===== config.mk =====
export PLATFORM = ihp-sg13g2
export DESIGN_NAME = pipe_stage_reg
export DESIGN_NICKNAME = d
export VERILOG_FILES = /design/src/rtl/pipe_stage_reg.sv
export SDC_FILE = /design/constraint.sdc
export NUM_CORES = 1
export LEC_CHECK = 0
export ABC_AREA = 1
export BUFFER_PORTS_ARGS = -buffer_cell sg13g2_buf_2
export CAP_MARGIN = 20
export CORE_MARGIN = 20
export CORE_UTILIZATION = 55
export DETAILED_ROUTE_END_ITERATION = 6
export GPL_TIMING_DRIVEN = 1
export PLACE_DENSITY = 0.81
export SYNTH_ARGS = -nofsm -noshare
export SYNTH_HDL_FRONTEND = slang
export SYNTH_SLANG_ARGS = --single-unit

===== constraint.sdc =====
create_clock -name clk -period 2.4 [get_ports clk]
set_input_delay 0.24 -clock clk [delete_from_list [all_inputs] [get_ports clk]]
set_output_delay 0.24 -clock clk [all_outputs]
set_load 0.02 [all_outputs]

===== src/rtl/pipe_stage_reg.sv =====
// pipe_stage_reg
//
// Flow-controlled pipeline stage register with a two-entry skid buffer. It carries an
// instruction field and a side payload between two valid/ready interfaces. in_ready comes
// straight from a flop, so there is no combinational path from out_ready to in_ready. The
// stage still sustains one entry per cycle under back-pressure, because the skid entry
// absorbs the beat accepted while the main entry is stalled.
//
// Parameters:
//   INSTR_W    width of the instruction field
//   PAYLOAD_W  width of the side payload
//   NOP_INSTR  instruction presented whenever the stage holds no valid entry
//
// Ports:
//   clk          clock, rising edge
//   rst          asynchronous, active-high reset
//   in_valid     upstream offers an entry
//   in_ready     stage can accept (registered)
//   in_instr     upstream instruction
//   in_payload   upstream payload
//   flush        drop all held entries and the current input
//   out_valid    downstream entry valid
//   out_ready    downstream consumes the entry
//   out_instr    held instruction, or NOP_INSTR when empty
//   out_payload  held payload, or 0 when empty
//   occupancy    number of held entries (0..2)

module pipe_stage_reg #(
    parameter int unsigned INSTR_W   = 16,
    parameter int unsigned PAYLOAD_W = 32,
    parameter logic [INSTR_W-1:0] NOP_INSTR = 16'h0800
) (
    input  logic                 clk,
    input  logic                 rst,
    input  logic                 in_valid,
    output logic                 in_ready,
    input  logic [INSTR_W-1:0]   in_instr,
    input  logic [PAYLOAD_W-1:0] in_payload,
    input  logic                 flush,
    output logic                 out_valid,
    input  logic                 out_ready,
    output logic [INSTR_W-1:0]   out_instr,
    output logic [PAYLOAD_W-1:0] out_payload,
    output logic [1:0]           occupancy
);

    // Main entry drives the outputs; skid entry sits behind it.
    logic                 main_v_q, main_v_d;
    logic [INSTR_W-1:0]   main_instr_q, main_instr_d;
    logic [PAYLOAD_W-1:0] main_payload_q, main_payload_d;
    logic                 skid_v_q, skid_v_d;
    logic [INSTR_W-1:0]   skid_instr_q, skid_instr_d;
    logic [PAYLOAD_W-1:0] skid_payload_q, skid_payload_d;

    logic accept;
    logic consume;

    assign in_ready    = ~skid_v_q;
    assign accept      = in_valid & in_ready;
    assign consume     = main_v_q & out_ready;

    assign out_valid   = main_v_q;
    assign out_instr   = main_instr_q;
    assign out_payload = main_payload_q;
    assign occupancy   = {1'b0, main_v_q} + {1'b0, skid_v_q};

    always_comb begin
        main_v_d       = main_v_q;
        main_instr_d   = main_instr_q;
        main_payload_d = main_payload_q;
        skid_v_d       = skid_v_q;
        skid_instr_d   = skid_instr_q;
        skid_payload_d = skid_payload_q;

        if (flush) begin
            // Flush wins over everything, and the input beat is discarded even though
            // the upstream handshake completes.
            main_v_d       = 1'b0;
            main_instr_d   = NOP_INSTR;
            main_payload_d = '0;
            skid_v_d       = 1'b0;
            skid_instr_d   = NOP_INSTR;
            skid_payload_d = '0;
        end else begin
            unique case ({main_v_q, skid_v_q})
                2'b00: begin
                    if (accept) begin
                        main_v_d       = 1'b1;
                        main_instr_d   = in_instr;
                        main_payload_d = in_payload;
                    end
                end
                2'b10: begin
                    if (consume && accept) begin
                        main_instr_d   = in_instr;
                        main_payload_d = in_payload;
                    end else if (consume) begin
                        main_v_d       = 1'b0;
                        main_instr_d   = NOP_INSTR;
                        main_payload_d = '0;
                    end else if (accept) begin
                        skid_v_d       = 1'b1;
                        skid_instr_d   = in_instr;
                        skid_payload_d = in_payload;
                    end
                end
                2'b11: begin
                    if (consume) begin
                        main_instr_d   = skid_instr_q;
                        main_payload_d = skid_payload_q;
                        skid_v_d       = 1'b0;
                        skid_instr_d   = NOP_INSTR;
                        skid_payload_d = '0;
                    end
                end
                default: begin
                    // Skid valid without main valid breaks the invariant; recover to empty.
                    main_v_d       = 1'b0;
                    main_instr_d   = NOP_INSTR;
                    main_payload_d = '0;
                    skid_v_d       = 1'b0;
                    skid_instr_d   = NOP_INSTR;
                    skid_payload_d = '0;
                end
            endcase
        end
    end

    always_ff @(posedge clk or posedge rst) begin
        if (rst) begin
            main_v_q       <= 1'b0;
            main_instr_q   <= NOP_INSTR;
            main_payload_q <= '0;
            skid_v_q       <= 1'b0;
            skid_instr_q   <= NOP_INSTR;
            skid_payload_q <= '0;
        end else begin
            main_v_q       <= main_v_d;
            main_instr_q   <= main_instr_d;
            main_payload_q <= main_payload_d;
            skid_v_q       <= skid_v_d;
            skid_instr_q   <= skid_instr_d;
            skid_payload_q <= skid_payload_d;
        end
    end

endmodule


===== ihp-sg13g2_excerpts/config.mk =====
# Some lines of ihp-sg13g2/config.mk
# The design's config.mk overrides what is set with ?=.
export DONT_USE_CELLS += \
sg13g2_lgcp_1 \
sg13g2_sighold \
sg13g2_slgcp_1 \
sg13g2_dfrbp_2
export MIN_ROUTING_LAYER    ?= Metal2
export MAX_ROUTING_LAYER    ?= Metal5

===== ihp-sg13g2_excerpts/tech.lef =====
# Some lines of ihp-sg13g2/lef/sg13g2_tech.lef
LAYER Metal2
  TYPE ROUTING ;
  DIRECTION VERTICAL ;
  PITCH 0.48 ;
  WIDTH 0.20 ;
END Metal2
LAYER Metal3
  TYPE ROUTING ;
  DIRECTION HORIZONTAL ;
  PITCH 0.42 ;
  WIDTH 0.20 ;
END Metal3
LAYER Metal4
  TYPE ROUTING ;
  DIRECTION VERTICAL ;
  PITCH 0.48 ;
  WIDTH 0.20 ;
END Metal4
LAYER Metal5
  TYPE ROUTING ;
  DIRECTION HORIZONTAL ;
  PITCH 0.42 ;
  WIDTH 0.20 ;
END Metal5
# Some lines of ihp-sg13g2/lef/sg13g2_stdcell.lef
SITE CoreSite
  CLASS CORE ;
  SIZE 0.48 BY 3.78 ;
END CoreSite

===== ihp-sg13g2_excerpts/setRC.tcl =====
# Some lines of ihp-sg13g2/setRC.tcl
# kohm/um and pF/um, for estimates until the routed wires are extracted.
set_layer_rc -layer Metal2 -resistance 2.53519E-03 -capacitance 1.69121E-04
set_layer_rc -layer Metal3 -resistance 1.54329E-03 -capacitance 1.82832E-04
set_layer_rc -layer Metal4 -resistance 6.31424E-04 -capacitance 1.66454E-04
set_layer_rc -layer Metal5 -resistance 6.84051E-04 -capacitance 8.57431E-05
set_wire_rc -signal -resistance 2.07259E-03 -capacitance 1.73072E-04
set_wire_rc -clock -resistance 2.48603E-03 -capacitance 1.44812E-04

===== ihp-sg13g2_excerpts/cells.lib =====
/* An excerpt, not the whole library; the values are those that the flow read. Cells: for some kinds
   of gate, the type with the most instances after synthesis of run 1. Some cells of the worst setup
   path after layout of run 1 are included. Delay tables are given for some arcs of that path.
   Further tables are examples, with their first few index points only. Other cells, attributes and
   tables are omitted. */
/* ihp-sg13g2/lib/sg13g2_stdcell_typ_1p20V_25C.lib */
library (sg13g2_stdcell_typ_1p20V_25C) {
  delay_model : table_lookup;
  capacitive_load_unit (1,pf);
  leakage_power_unit : "1pW";
  time_unit : "1ns";
  voltage_unit : "1V";
  nom_temperature : 25;
  nom_voltage : 1.2;
  operating_conditions (sg13g2_stdcell_typ_1p20V_25C) {
    process : 1;
    temperature : 25;
    voltage : 1.2;
  }
  lu_table_template (TIMING_DELAY_7x7ds1) {
    variable_1 : input_net_transition;
    variable_2 : total_output_net_capacitance;
  }
  power_lut_template (passive_POWER_7x1ds1) {
    variable_1 : input_transition_time;
  }
  cell (sg13g2_buf_8) {
    area : 23.5872;
    cell_leakage_power : 692.69;
    pin (X) {
      direction : "output";
      function : "A";
      max_capacitance : 2.4;
    }
    pin (A) {
      direction : "input";
      capacitance : 0.00856578;
    }
  }
  cell (sg13g2_dfrbpq_1) {
    area : 48.9888;
    cell_leakage_power : 510.516;
    pin (Q) {
      direction : "output";
      function : "IQ";
      max_capacitance : 0.3;
    }
    pin (CLK) {
      direction : "input";
      capacitance : 0.00276968;
      internal_power () {
        rise_power (passive_POWER_7x1ds1) {
          index_1 ("0.0186, 0.0966, 0.174");
          values ( \
            "0.0110468, 0.0106605, 0.0106869" \
          );
        }
      }
    }
    pin (D) {
      direction : "input";
      capacitance : 0.00141962;
    }
    pin (RESET_B) {
      direction : "input";
      capacitance : 0.00508666;
    }
    ff (IQ,IQN) {
      clear : "RESET_B'";
      clocked_on : "CLK";
      next_state : "D";
    }
  }
  cell (sg13g2_nand2_1) {
    area : 7.2576;
    cell_leakage_power : 81.2456;
    pin (Y) {
      direction : "output";
      function : "!(A*B)";
      max_capacitance : 0.3;
    }
    pin (A) {
      direction : "input";
      capacitance : 0.00288593;
    }
    pin (B) {
      direction : "input";
      capacitance : 0.00297812;
    }
  }
  cell (sg13g2_nand3_1) {
    area : 9.072;
    pin (Y) {
      direction : "output";
      function : "!(A*B*C)";
      max_capacitance : 0.3;
      timing () {
        related_pin : "A";
        timing_sense : negative_unate;
        timing_type : combinational;
        cell_fall (TIMING_DELAY_7x7ds1) {
          index_1 ("0.0186, 0.0966, 0.174, 0.3294, 0.6408, 1.263, 2.5074");
          index_2 ("0.001, 0.0234, 0.039, 0.0648, 0.108, 0.18, 0.3");
          values ( \
            "0.0439296, 0.180243, 0.273306, 0.426913, 0.684112, 1.11264, 1.82685", \
            "0.0694206, 0.217081, 0.310674, 0.464647, 0.722055, 1.15111, 1.86538", \
            "0.0856332, 0.252329, 0.347774, 0.502035, 0.759518, 1.18809, 1.90242", \
            "0.108146, 0.311207, 0.416124, 0.575859, 0.834069, 1.2623, 1.97746", \
            "0.140848, 0.401689, 0.527262, 0.708536, 0.98259, 1.41476, 2.12781", \
            "0.187646, 0.531913, 0.692326, 0.915855, 1.23504, 1.70455, 2.43509", \
            "0.254861, 0.712685, 0.926169, 1.21319, 1.61689, 2.17871, 2.99382" \
          );
        }
      }
    }
    pin (A) {
      direction : "input";
      capacitance : 0.00287977;
    }
    pin (B) {
      direction : "input";
      capacitance : 0.00300949;
    }
    pin (C) {
      direction : "input";
      capacitance : 0.00297917;
    }
  }
  cell (sg13g2_nor2_2) {
    area : 10.8864;
    pin (Y) {
      direction : "output";
      function : "!(A+B)";
      max_capacitance : 0.3;
      timing () {
        related_pin : "B";
        timing_sense : negative_unate;
        timing_type : combinational;
        cell_rise (TIMING_DELAY_7x7ds1) {
          index_1 ("0.0186, 0.0966, 0.174, 0.3294, 0.6408, 1.263, 2.5074");
          index_2 ("0.001, 0.0234, 0.039, 0.0648, 0.108, 0.18, 0.3");
          values ( \
            "0.0310609, 0.0993172, 0.144975, 0.219761, 0.344584, 0.552478, 0.899323", \
            "0.0515849, 0.133242, 0.179925, 0.255235, 0.380412, 0.588677, 0.935714", \
            "0.062146, 0.161613, 0.212425, 0.289809, 0.415365, 0.623506, 0.970105", \
            "0.0767924, 0.204997, 0.266687, 0.354271, 0.486423, 0.696637, 1.04305", \
            "0.0960221, 0.26652, 0.346924, 0.456857, 0.612191, 0.839146, 1.19266", \
            "0.121341, 0.34647, 0.454533, 0.599503, 0.797765, 1.07213, 1.46405", \
            "0.153764, 0.45101, 0.594452, 0.790402, 1.05603, 1.41106, 1.90204" \
          );
        }
      }
    }
    pin (A) {
      direction : "input";
      capacitance : 0.00580332;
    }
    pin (B) {
      direction : "input";
      capacitance : 0.00560432;
    }
  }
  cell (sg13g2_o21ai_1) {
    area : 9.072;
    cell_leakage_power : 126.64;
    pin (Y) {
      direction : "output";
      function : "!((A1+A2)*B1)";
      max_capacitance : 0.3;
    }
    pin (A1) {
      direction : "input";
      capacitance : 0.00337155;
    }
    pin (A2) {
      direction : "input";
      capacitance : 0.0033406;
    }
    pin (B1) {
      direction : "input";
      capacitance : 0.00320963;
    }
  }
}

Word-level counts from Yosys, hierarchy flattened

Index checks and enable logic that the tools add are counted.

Bits in registers: 98
Output and inout bits: 52

Add/subtract/negate cells: 1
Eq/ne operators: 11
Mux-type cells: 29
Bitwise gates (word level): 3
Reduce and logical (&&, ||, !) cells: 5

Operators by type and width:

| operator                                     | count |
|---|---|
| 2-to-1 mux 32 bit                            | 8 |
| case mux 32 bit (3 select lines)             | 2 |
| 2-to-1 mux 16 bit                            | 8 |
| case mux 16 bit (3 select lines)             | 2 |
| inequality test 3 bit, second input constant | 6 |
| 2-to-1 mux 1 bit                             | 7 |
| case mux 1 bit (3 select lines)              | 2 |
| AND reduction 5 bit                          | 1 |
| equality test 2 bit, second input constant   | 2 |
| inequality test 2 bit, second input constant | 2 |
| inequality test 4 bit, second input constant | 1 |
| AND reduction 4 bit                          | 1 |
| AND reduction 3 bit                          | 1 |
| adder 1 x 1 -> 2 bit                         | 1 |
| AND 1 bit                                    | 2 |
| logical NOT 2 bit                            | 1 |
| logical AND 1 bit                            | 1 |
| inverter 1 bit                               | 1 |

Logic depth before layout (Yosys ltp)

Gate-level depths: netlist of run 1.

Depth in word-level cells: 7
Depth in mapped cells: 10
Gate-level depth less buffers: 8

Worst setup path after synthesis of run 1

OpenSTA, ideal clock, no wires.

Path type: register -> register
Start point: register main_v_q (netlist: out_valid)
End point: register main_payload_q[17] (netlist: out_payload[17])
Library setup time: 0.117 ns
Data arrival time: 0.965 ns
Data required time: 2.283 ns
Slack: 1.318 ns
Cell stages (with the launch flop): 10
Buffers on the path: 3
Cell sequence: dfrbpq_1 inv_1 nor2_2 nand3_1 nand3_1 buf_8 buf_16 buf_16 nand2_1 nand2_1

Longest elaborated chain between the ends: 5
Elaborated cells between the ends (all ways): 12

Ends and longest elaborated chain:

| what                             | RTL line | text |
|---|---|---|
| from (decl)                      | 48       | `logic main_v_q, main_v_d;` |
| from (signal assigned)           | 138      | `main_v_q <= main_v_d;` |
| AND 1 bit                        | 60       | `assign consume = main_v_q & out_ready;` |
| logical AND 1 bit                | 94       | `if (consume && accept) begin` |
| 2-to-1 mux 32 bit                | 94       |  |
| case mux 32 bit (3 select lines) | 85       | `unique case ({main_v_q, skid_v_q})` |
| 2-to-1 mux 32 bit                | 75       | `if (flush) begin` |
| to (signal assigned)             | 140      | `main_payload_q <= main_payload_d;` |
| to (decl)                        | 50       | `logic [PAYLOAD_W-1:0] main_payload_q, main_payload_d;` |

Parallel ways exist; a longest one is shown, timed or not.
A chain may end at the register's enable or synchronous reset.

Final worst setup path of run 1

Start point: register main_v_q (netlist: out_valid)
End point: register main_payload_q[29] (netlist: out_payload[29])

The elaborated chain is that of the path after synthesis.

The excerpt's cells in the synthesized netlist of run 1

Instances and area:

| library cell                  | count | area of all instances (um2) |
|---|---|---|
| nand2_1                       | 326   | 2366.0 |
| dfrbpq_1                      | 98    | 4800.9 |
| o21ai_1                       | 51    | 462.7 |
| nand3_1                       | 50    | 453.6 |
| buf_8                         | 13    | 306.6 |
| nor2_2                        | 3     | 32.7 |
| types not in the excerpt (14) | 68    | 754.8 |
| all cells                     | 609   | 9177.2 |

Worst setup path after layout of run 1, arc by arc

Loads are pin plus wire capacitance. Wire resistance can move a delay away from a plain table lookup.

Path type: register -> register
Launch clock arrival: 0.3408 ns

Arcs:

| library cell | arc    | edges      | input wire delay (ns) | slew at the input (ns) | fanout | output load (pF) | arc delay (ns) |
|---|---|---|---|---|---|---|---|
| dfrbpq_1     | CLK->Q | rise->rise | 0.0000                | 0.0379                 | 6      | 0.0357           | 0.2647 |
| inv_1        | A->Y   | rise->fall | 0.0002                | 0.1498                 | 2      | 0.0098           | 0.0842 |
| nor2_2       | B->Y   | fall->rise | 0.0001                | 0.0598                 | 8      | 0.0381           | 0.1603 |
| nand3_1      | A->Y   | rise->fall | 0.0007                | 0.1757                 | 2      | 0.0129           | 0.1745 |
| nand3_1      | B->Y   | fall->rise | 0.0001                | 0.1489                 | 8      | 0.0335           | 0.1907 |
| buf_1        | A->X   | rise->rise | 0.0001                | 0.1661                 | 8      | 0.0429           | 0.2224 |
| buf_1        | A->X   | rise->rise | 0.0013                | 0.1802                 | 8      | 0.0602           | 0.2740 |
| nand2_2      | A->Y   | rise->fall | 0.0012                | 0.2493                 | 1      | 0.0035           | 0.0773 |
| nand2_1      | B->Y   | fall->rise | 0.0000                | 0.0582                 | 1      | 0.0060           | 0.0558 |

Data arrival time: 1.8485 ns
Data required time: 2.6219 ns
Slack: 0.7734 ns

==> results of run 1 <==
metal layers:
metal	routed length, um	track usage (%)
Metal2	9890	23.3
Metal4	579	0.0480
Metal3	7380	12.8
Metal5	0	0
state kept, by name (all words and copies together) (netlist names):
signal          cells
skid_payload_q     32
out_instr          16
out_payload        32
skid_instr_q       16
out_valid           1
skid_v_q            1
cell families (layout without fill, tap and decap cells):
family | count (synthesis) | in the layout | synth area share, %
xor gates and xnor gates | 1 | 1 | 0.158
and+or+nand+nor | 404 | 404 | 33.9
DFF | 98 | 98 | 52.3
buffers and inverters | 53 | 218 | 8.34
AOI/OAI and AO/OA | 53 | 53 | 5.24
critical path: stages (launching register included):
cell and delay, ps:
dfrbpq_1 260, inv_1 80, nor2_2 160, nand3_1 170, nand3_1 190, buf_1 220
buf_1 270, nand2_2 80, nand2_1 60
Yosys cell counts, types with 7 or more instances:
cell,number,share of area (%)
nand2_1,326,26
dfrbpq_1,98,52
o21ai_1,51,5.0
nand3_1,50,4.9
nand2_2,15,1.8
buf_8,13,3.3
buf_1,10,0.79
buf_2,10,0.99
inv_1,8,0.47
buf_4,7,1.1
worst min path at each step:
stage	from	to	cells after the start
floorplan	skid_instr_q[14]	skid_instr_q[14]	2
global placement	skid_payload_q[13]	skid_payload_q[13]	2
detailed placement	skid_payload_q[0]	skid_payload_q[0]	2
CTS	in_payload[11]	skid_payload_q[11]	3
global route	in_instr[1]	skid_instr_q[1]	3
finish	in_payload[11]	skid_payload_q[11]	3
where the power goes:
| part | switching, mW | total, mW | internal (mW) |
|---|---|---|---|
| sequential | 0.198 | 3.15 | 2.95 |
| clock | 0.423 | 0.945 | 0.521 |
| combinational | 1.10 | 1.66 | 0.557 |
stage by stage:
| stage | cell area [um^2] | instances |
|---|---|---|
| floorplan | 9180 | 609 |
| global route | 10400 | 774 |
| global placement | 9960 | 743 |
| finish | 10400 | 774 |
| detailed placement | 9960 | 743 |
| CTS | 10400 | 774 |
cells in the final DEF, fill, tap and decap left out, drive strengths merged:
| master | synthesis | layout |
|---|---|---|
| buf | 43 | 194 |
| or2 | 1 | 1 |
| o21ai | 51 | 51 |
| nor2b | 2 | 2 |
| nand3 | 50 | 50 |
| dfrbpq | 98 | 98 |
| nand2b | 2 | 2 |
| nor3 | 2 | 2 |
| inv | 10 | 24 |
| xor2 | 1 | 1 |
| a21oi | 2 | 2 |
| nor2 | 6 | 6 |
| nand2 | 341 | 341 |
final cells by class:
class	instances	share of cell area [%]
sequential	98	46.0
inverter	10	0.557
clock inverter	14	0.731
multi-input combinational	458	34.6
clock buffer	17	3.76
timing repair buffer	177	14.3
==> summary.txt, run 1 <==
outcome: complete, but fails checks
failing checks: fanout limit
final setup vio count: 0
WHS: 88.0 ps
CP startpoint kind: flop
r2r startpoint: out_valid
Cell variety after synth: 20
CTS HTree Levels: 4
CTS hold repair buffers: 0
Core ar.: 16000 um^2
fin util: 65.0%
LEAKAGE: 402 nW
full die area: 28600 um^2
Placement Setup Slack: 741 ps
Seq cells post-synth: 98
Mapped Nets: 662
FF-to-FF End: out_payload[29]
tap cells: 0
Syn-to-layout area delta: 13.7%
Hold Vio Cnt, Final: 0
DRC Markers: 0
CP Capture Type: flop
max-fanout violation count: 1
Slew Limit Fails: 0
clock sinks: 98
footprint of the multi-input gates: 3610 um^2
Die X: 169 um
register area: 4800 um^2
# diodes: 0
CTS Buf Count: 17
worst clock skew: 6.19 ps
CTS tree: built
drt first-iter violations: 226
Worst Reg-to-Reg Cells: 8
number of core rows: 33
worst endpoint data arrival time: 1850 ps
GR Util All Layers: 8.70%
Mapped Cells: 609
ANT nets after route: 0
VDD IR max: 9.81 mV
GP Congestion: 0.522
Netlist Area Pre-Place: 9180 um^2
CTS Root Cell: buf_4
Detailed Place HPWL: 14100 um
Ys Warns: 1
final worst-path cycle share: 67.8%
Worst Setup SP: out_valid
first-pass GRT wire length: 28800 um
WL final: 17800 um
CTS max path bufs: 2
min setup slack post-route: 773 ps
CP Max Fanout: 8
syn avg cell area: 15.1 um^2
critical path class: flop to flop
Hold Path Class: input port to flop
share of post-route cells with drive strength above 1: 19.1%
initial antenna violation count: 0
vias in the first global route: 4576
clk slew on worst S/H paths: 40 ps
post-cts resize count: 0
wire per inst: 23.1 um
initial core utilization: 57.2%
fillers: 854
IO Pins: 105
gr ovfl total: 0
P per Cell Area: 552 nW/um^2
Setup Buffers After CTS: 0
Total Power: 5.76 mW
1st-pass router iterations: 4
RSZ-0062 raised after global routing: no
WP data required: 2620 ps
setup TNS: 0 ps
relative slew slack: 88.6%
Max Clock Freq: 0.615 GHz
Worst-Margin Slew: 285 ps
Synth Flop Type: dfrbpq_1
register area share after synthesis: 52.3%
max-cap viol count: 0
DR vias/cell: 5.72
largest net degree at the start of global routing: 17
Clock Latency Late Sink: 340 ps
Worst Setup EP: out_payload[29]
vias post-DR: 4427
Period minus WS final: 1630 ps
I/O Buffers: 104
Nets: 815
Reg2Reg Setup Slack: 770 ps
y dimension of the die: 169 um
No activity file was read; power rests on OpenSTA's default activity.
==> run 2, diff against run 1 <==
Clock period 2.4 ns to 1.5 ns, I/O delays scaled along.
==> summary.txt, run 2 (synthesis results as in run 1) <==
outcome: complete, but fails checks (unchanged)
failing checks: fanout limit (unchanged)
Syn-to-layout area delta: 20.4% (was 13.7%)
IO Pins: 105 (unchanged)
initial antenna violation count: 0 (unchanged)
CTS tree: built (unchanged)
Slew Limit Fails: 0 (unchanged)
CTS Buf Count: 17 (unchanged)
GR Util All Layers: 8.67% (was 8.70%)
I/O Buffers: 104 (unchanged)
Cell Int Power: 6.67 mW (was 4.03 mW)
Core ar.: 16000 um^2 (unchanged)
switching part of the total: 29.6% (was 29.9%)
Worst Hold Launch: in_instr[12] (was in_payload[11])
Clock Power Share: 15.9% (was 16.4%)
footprint of the multi-input gates: 3610 um^2 (about the same)
register area: 4800 um^2 (about the same)
Die X: 169 um (unchanged)
CP Max Fanout: 8 (unchanged)
max-cap viol count: 0 (unchanged)
Total Power: 9.47 mW (was 5.76 mW)
DRC Markers: 0 (unchanged)
Max Clock Freq: 0.720 GHz (was 0.615 GHz)
DR vias/cell: 5.57 (was 5.72)
Hold Path Class: input port to flop (unchanged)
RSZ-0062 raised after global routing: no (unchanged)
final worst-path cycle share: 92.6% (was 67.8%)
r2r startpoint: out_valid (unchanged)
crit-path max cell delay: 230 ps (was 270 ps)
CP startpoint kind: flop (unchanged)
relative slew slack: 90.8% (was 88.6%)
GP Congestion: 0.513 (was 0.522)
1st-pass router iterations: 4 (unchanged)
CTS Root Cell: buf_4 (unchanged)
tap cells: 0 (unchanged)
final setup vio count: 0 (unchanged)
CTS max path bufs: 2 (unchanged)
CP cell instances: nand2_2, inv_1, nor3_2, nor2b_1, nand2_2, buf_8, buf_8, buf_1, buf_1, buf_1, o21ai_1 (was inv_1, nor2_2, nand3_1, nand3_1, buf_1, buf_1, nand2_2, nand2_1)
max-fanout violation count: 1 (unchanged)
vias post-DR: 4565 (was 4427)
Sequential Power Share: 53.4% (was 54.8%)
critical path class: flop to flop (unchanged)
gr ovfl total: 0 (unchanged)
clk slew on worst S/H paths: 40 ps (about the same)
drt first-iter violations: 268 (was 226)
number of core rows: 33 (unchanged)
clock sinks: 98 (unchanged)
commonest non-fill, non-tap cell in the layout: nand2_1 (unchanged)
Crit-path slowest cell: dfrbpq_2 (was buf_1)
Worst Setup SP: out_valid (unchanged)
wire per inst: 22.3 um (was 23.1 um)
P per Cell Area: 857 nW/um^2 (was 552 nW/um^2)
Worst-Margin Slew: 230 ps (was 285 ps)
most frequent cells in the layout: 325 x nand2_1, 118 x buf_2, 96 x dfrbpq_1, 76 x buf_1, 51 x o21ai_1 (was 326 x nand2_1, 107 x buf_2, 98 x dfrbpq_1, 68 x buf_1, 51 x o21ai_1)
LEAKAGE: 380 nW (was 402 nW)
Clock Latency Late Sink: 330 ps (was 340 ps)
# diodes: 0 (unchanged)
fillers: 779 (was 854)
ANT nets after route: 0 (unchanged)
Period minus WS final: 1390 ps (was 1630 ps)
Hold Vio Cnt, Final: 0 (unchanged)
initial core utilization: 57.2% (unchanged)
worst clock skew: 3.54 ps (was 6.19 ps)
y dimension of the die: 169 um (unchanged)
largest net degree at the start of global routing: 17 (unchanged)
VDD IR max: 21.3 mV (was 9.81 mV)
Final Non-Filler Cells: 819 (was 774)
full die area: 28600 um^2 (unchanged)
Nets: 860 (was 815)
worst endpoint data arrival time: 1590 ps (was 1850 ps)
Detailed Place HPWL: 14300 um (was 14100 um)
Placed Cells: 762 (was 743)
WP data required: 1700 ps (was 2620 ps)
vias in the first global route: 4615 (was 4576)
Crit path top cell by count: buf_1
Net Sw Power: 2.80 mW (was 1.72 mW)
first-pass GRT wire length: 28700 um (was 28800 um)
Logic pwr share: 30.8% (was 28.8%)
CP Capture Type: flop (unchanged)
share of post-route cells with drive strength above 1: 20.3% (was 19.1%)
CTS HTree Levels: 4 (unchanged)
WL final: 18300 um (was 17800 um)
run 2: area by class of cell:
cell class / instances / share of cell area, %
Inverter: 10 / 0.542
Clock buffer: 17 / 3.55
Clock inverter: 14 / 0.689
Sequential cell: 98 / 43.5
Timing Repair Buffer: 222 / 19.1
Multi-Input combinational cell: 458 / 32.7
run 2: path summary, 6_finish.rpt:
path	cells past startpoint	slack [ps]	to
setup / recovery	11	110	skid_payload_q[18]
hold reg to reg	2	290	skid_instr_q[4]
min in group asynchronous	3	200	skid_payload_q[12]
max in group asynchronous	4	930	out_instr[10]
setup reg to reg	11	110	skid_payload_q[18]
hold / removal	3	10	skid_instr_q[12]
run 2: per-stage QoR:
stage,setup TNS (ps),cell area [um^2],util [%],hold WS [ps],setup slack (ps)
2_1_floorplan,0,9180,-,263,286
3_3_place_gp,0,10100,63.1,278,214
3_5_place_dp,-316,10200,63.3,281,-121
4_1_cts,-0.144,10900,67.9,1.79,-0.144
5_1_grt,0,11100,68.9,1.02,7.39
6_report,0,11100,68.9,11.2,110
run 2: per-layer routing:
layer   global-route usage (%)  up-vias  wire, um
Metal1                       -     2396         -
Metal2                    22.9     2050     10200
Metal3                    12.7      119      7390
Metal4                   0.352        0       646
Metal5                       0        -         0
run 2: worst max-delay path: cells and delay by family (launching register included):
family	cells	cell delay (ps)
flops	1	230
buf+inv	6	600
compound gates	1	90
simple gates	4	340
run 2: power by group through the flow:
stage               sequential (mW)  combinational (mW)  clock [mW]
global route                   5.12                3.23        1.62
floorplan                      5.26                1.99           0
detailed placement             5.09                2.82           0
finish                         5.06                2.91        1.50
CTS                            5.05                2.88        1.53
global placement               5.05                2.72           0
run 2: timing repair:
action,in CTS,in global routing
endpoints found under the setup margin,6,61
pin swaps,2,2
hold buffers,16,7
hold endpoints to repair,16,7
setup buffers,2,1
gates cloned,0,0
resized for setup,1,7
==> run 3, diff against run 2 <==
Settings changed: CORE_UTILIZATION 55 to 57, CTS_BUF_LIST set to sg13g2_buf_4 sg13g2_buf_8, PLACE_DENSITY 0.81 to 0.83, SETUP_SLACK_MARGIN set to 0.15.
==> summary.txt, run 3 (synthesis results as in run 1) <==
outcome: complete, but fails checks (unchanged)
failing checks: fanout limit (unchanged)
first-pass GRT wire length: 29000 um (was 28700 um)
DRC Markers: 0 (unchanged)
ANT nets after route: 0 (unchanged)
Nets: 853 (was 860)
Cell Int Power: 6.70 mW (was 6.67 mW)
CP Capture Type: output port (was flop)
clk slew on worst S/H paths: 40 ps (about the same)
GP Congestion: 0.525 (was 0.513)
Die X: 167 um (was 169 um)
WL final: 18300 um (about the same)
fillers: 763 (was 779)
Sequential Power Share: 53.0% (was 53.4%)
full die area: 27900 um^2 (was 28600 um^2)
y dimension of the die: 167 um (was 169 um)
min setup slack post-route: 251 ps (was 110 ps)
CTS HTree Levels: 4 (unchanged)
tap cells: 0 (unchanged)
max-cap viol count: 0 (unchanged)
Clock Latency Late Sink: 330 ps (about the same)
initial core utilization: 59.9% (was 57.2%)
initial antenna violation count: 0 (unchanged)
WL Metal4: 741 um (was 646 um)
Final Non-Filler Cells: 812 (was 819)
IO Pins: 105 (unchanged)
Logic pwr share: 31.3% (was 30.8%)
switching part of the total: 29.6% (about the same)
clock sinks: 98 (unchanged)
1st-pass router iterations: 4 (unchanged)
worst endpoint data arrival time: 1100 ps (was 1590 ps)
# diodes: 0 (unchanged)
Net Sw Power: 2.82 mW (was 2.80 mW)
CP startpoint kind: flop (unchanged)
P per Cell Area: 870 nW/um^2 (was 857 nW/um^2)
drt first-iter violations: 191 (was 268)
number of core rows: 32 (was 33)
GR Util All Layers: 8.86% (was 8.67%)
vias post-DR: 4547 (was 4565)
WP data required: 1350 ps (was 1700 ps)
final setup vio count: 0 (unchanged)
vias in the first global route: 4498 (was 4615)
LEAKAGE: 335 nW (was 380 nW)
CTS max path bufs: 2 (unchanged)
Max Clock Freq: 0.801 GHz (was 0.720 GHz)
Placed Cells: 758 (was 762)
Syn-to-layout area delta: 19.3% (was 20.4%)
share of post-route cells with drive strength above 1: 21.4% (was 20.3%)
DR vias/cell: 5.60 (was 5.57)
largest net degree at the start of global routing: 17 (unchanged)
Detailed Place HPWL: 14400 um (was 14300 um)
Slew Limit Fails: 0 (unchanged)
relative slew slack: 90.4% (was 90.8%)
CTS Buf Count: 17 (unchanged)
Hold Path Class: input port to flop (unchanged)
RSZ-0062 raised after global routing: yes (was no)
worst clock skew: 3.73 ps (was 3.54 ps)
placed instance area: 10100 um^2 (was 10200 um^2)
most frequent cells in the layout: 325 x nand2_1, 119 x buf_2, 96 x dfrbpq_1, 73 x buf_1, 51 x o21ai_1 (was 325 x nand2_1, 118 x buf_2, 96 x dfrbpq_1, 76 x buf_1, 51 x o21ai_1)
max-fanout violation count: 1 (unchanged)
Core ar.: 15300 um^2 (was 16000 um^2)
Worst-Margin Slew: 242 ps (was 230 ps)
Final Cell Area: 10900 um^2 (was 11100 um^2)
Clock Power Share: 15.7% (was 15.9%)
Period minus WS final: 1250 ps (was 1390 ps)
I/O Buffers: 104 (unchanged)
Hold Vio Cnt, Final: 0 (unchanged)
CP Max Fanout: 8 (unchanged)
Metal2 wire length: 10200 um (about the same)
critical path class: flop to output port (was flop to flop)
wire per inst: 22.6 um (was 22.3 um)
WHS: 14.0 ps (was 11.2 ps)
fin util: 71.4% (was 68.9%)
final worst-path cycle share: 83.2% (was 92.6%)
Metal3 routed WL: 7390 um (about the same)
CTS tree: built (unchanged)
setup TNS: 0 ps (unchanged)
VDD IR max: 18.4 mV (was 21.3 mV)
CTS Root Cell: buf_4 (unchanged)
gr ovfl total: 0 (unchanged)
commonest non-fill, non-tap cell in the layout: nand2_1 (unchanged)
Placement Setup Slack: 89.0 ps (was -121 ps)
Total Power: 9.53 mW (was 9.47 mW)
run 3: critical path, stage by stage, from the launching register on:
cell      delay, ps
dfrbpq_2        230
nand2_2         100
inv_4            70
buf_2           130
buf_4           130
buf_2           110
run 3: final timing paths:
| check | startpoint | slack (ps) | depth (start not counted) | end |
|---|---|---|---|---|
| max in group asynchronous | rst | 900 | 4 | out_payload[20] |
| hold / removal | in_instr[1] | 10 | 3 | skid_instr_q[1] |
| setup reg to reg | out_valid | 270 | 10 | skid_payload_q[21] |
| setup / recovery | skid_v_q | 250 | 5 | occupancy[1] |
| hold reg to reg | skid_instr_q[12] | 290 | 2 | skid_instr_q[12] |
| min in group asynchronous | rst | 220 | 3 | skid_payload_q[21] |
run 3: final cells by class:
cell class	count	area (um^2)	area share [%]
flip-flops and latches	98	4800	43.9
multi-input cells	458	3620	33.1
repair buffers	215	1990	18.2
clock buffers	17	392	3.58
clock inverters	14	76.2	0.696
inverters	10	63.5	0.580
run 3: power by group through the flow:
| stage | clock network [mW] | registers (mW) | logic, mW |
|---|---|---|---|
| global route | 1.61 | 5.11 | 3.31 |
| global placement | 0 | 5.06 | 2.72 |
| CTS | 1.52 | 5.05 | 2.87 |
| floorplan | 0 | 5.26 | 1.99 |
| detailed placement | 0 | 5.09 | 2.81 |
| finish | 1.50 | 5.05 | 2.98 |
run 3: per-layer routing:
metal / vias up / part of all wire, % / global-route usage, %
Metal1: 2388 / - / -
Metal2: 2007 / 56 / 23.7
Metal3: 150 / 40 / 13.0
Metal4: 2 / 4.0 / 0.0962
Metal5: - / 0.0055 / 0
run 3: repair_timing:
action	CTS	global route
setup endpoints to repair	50	61
hold buffers	11	1
hold endpoints to repair	11	1
setup buffers	2	9
pin swaps	1	4
gates cloned	0	0
gates resized for setup	3	19
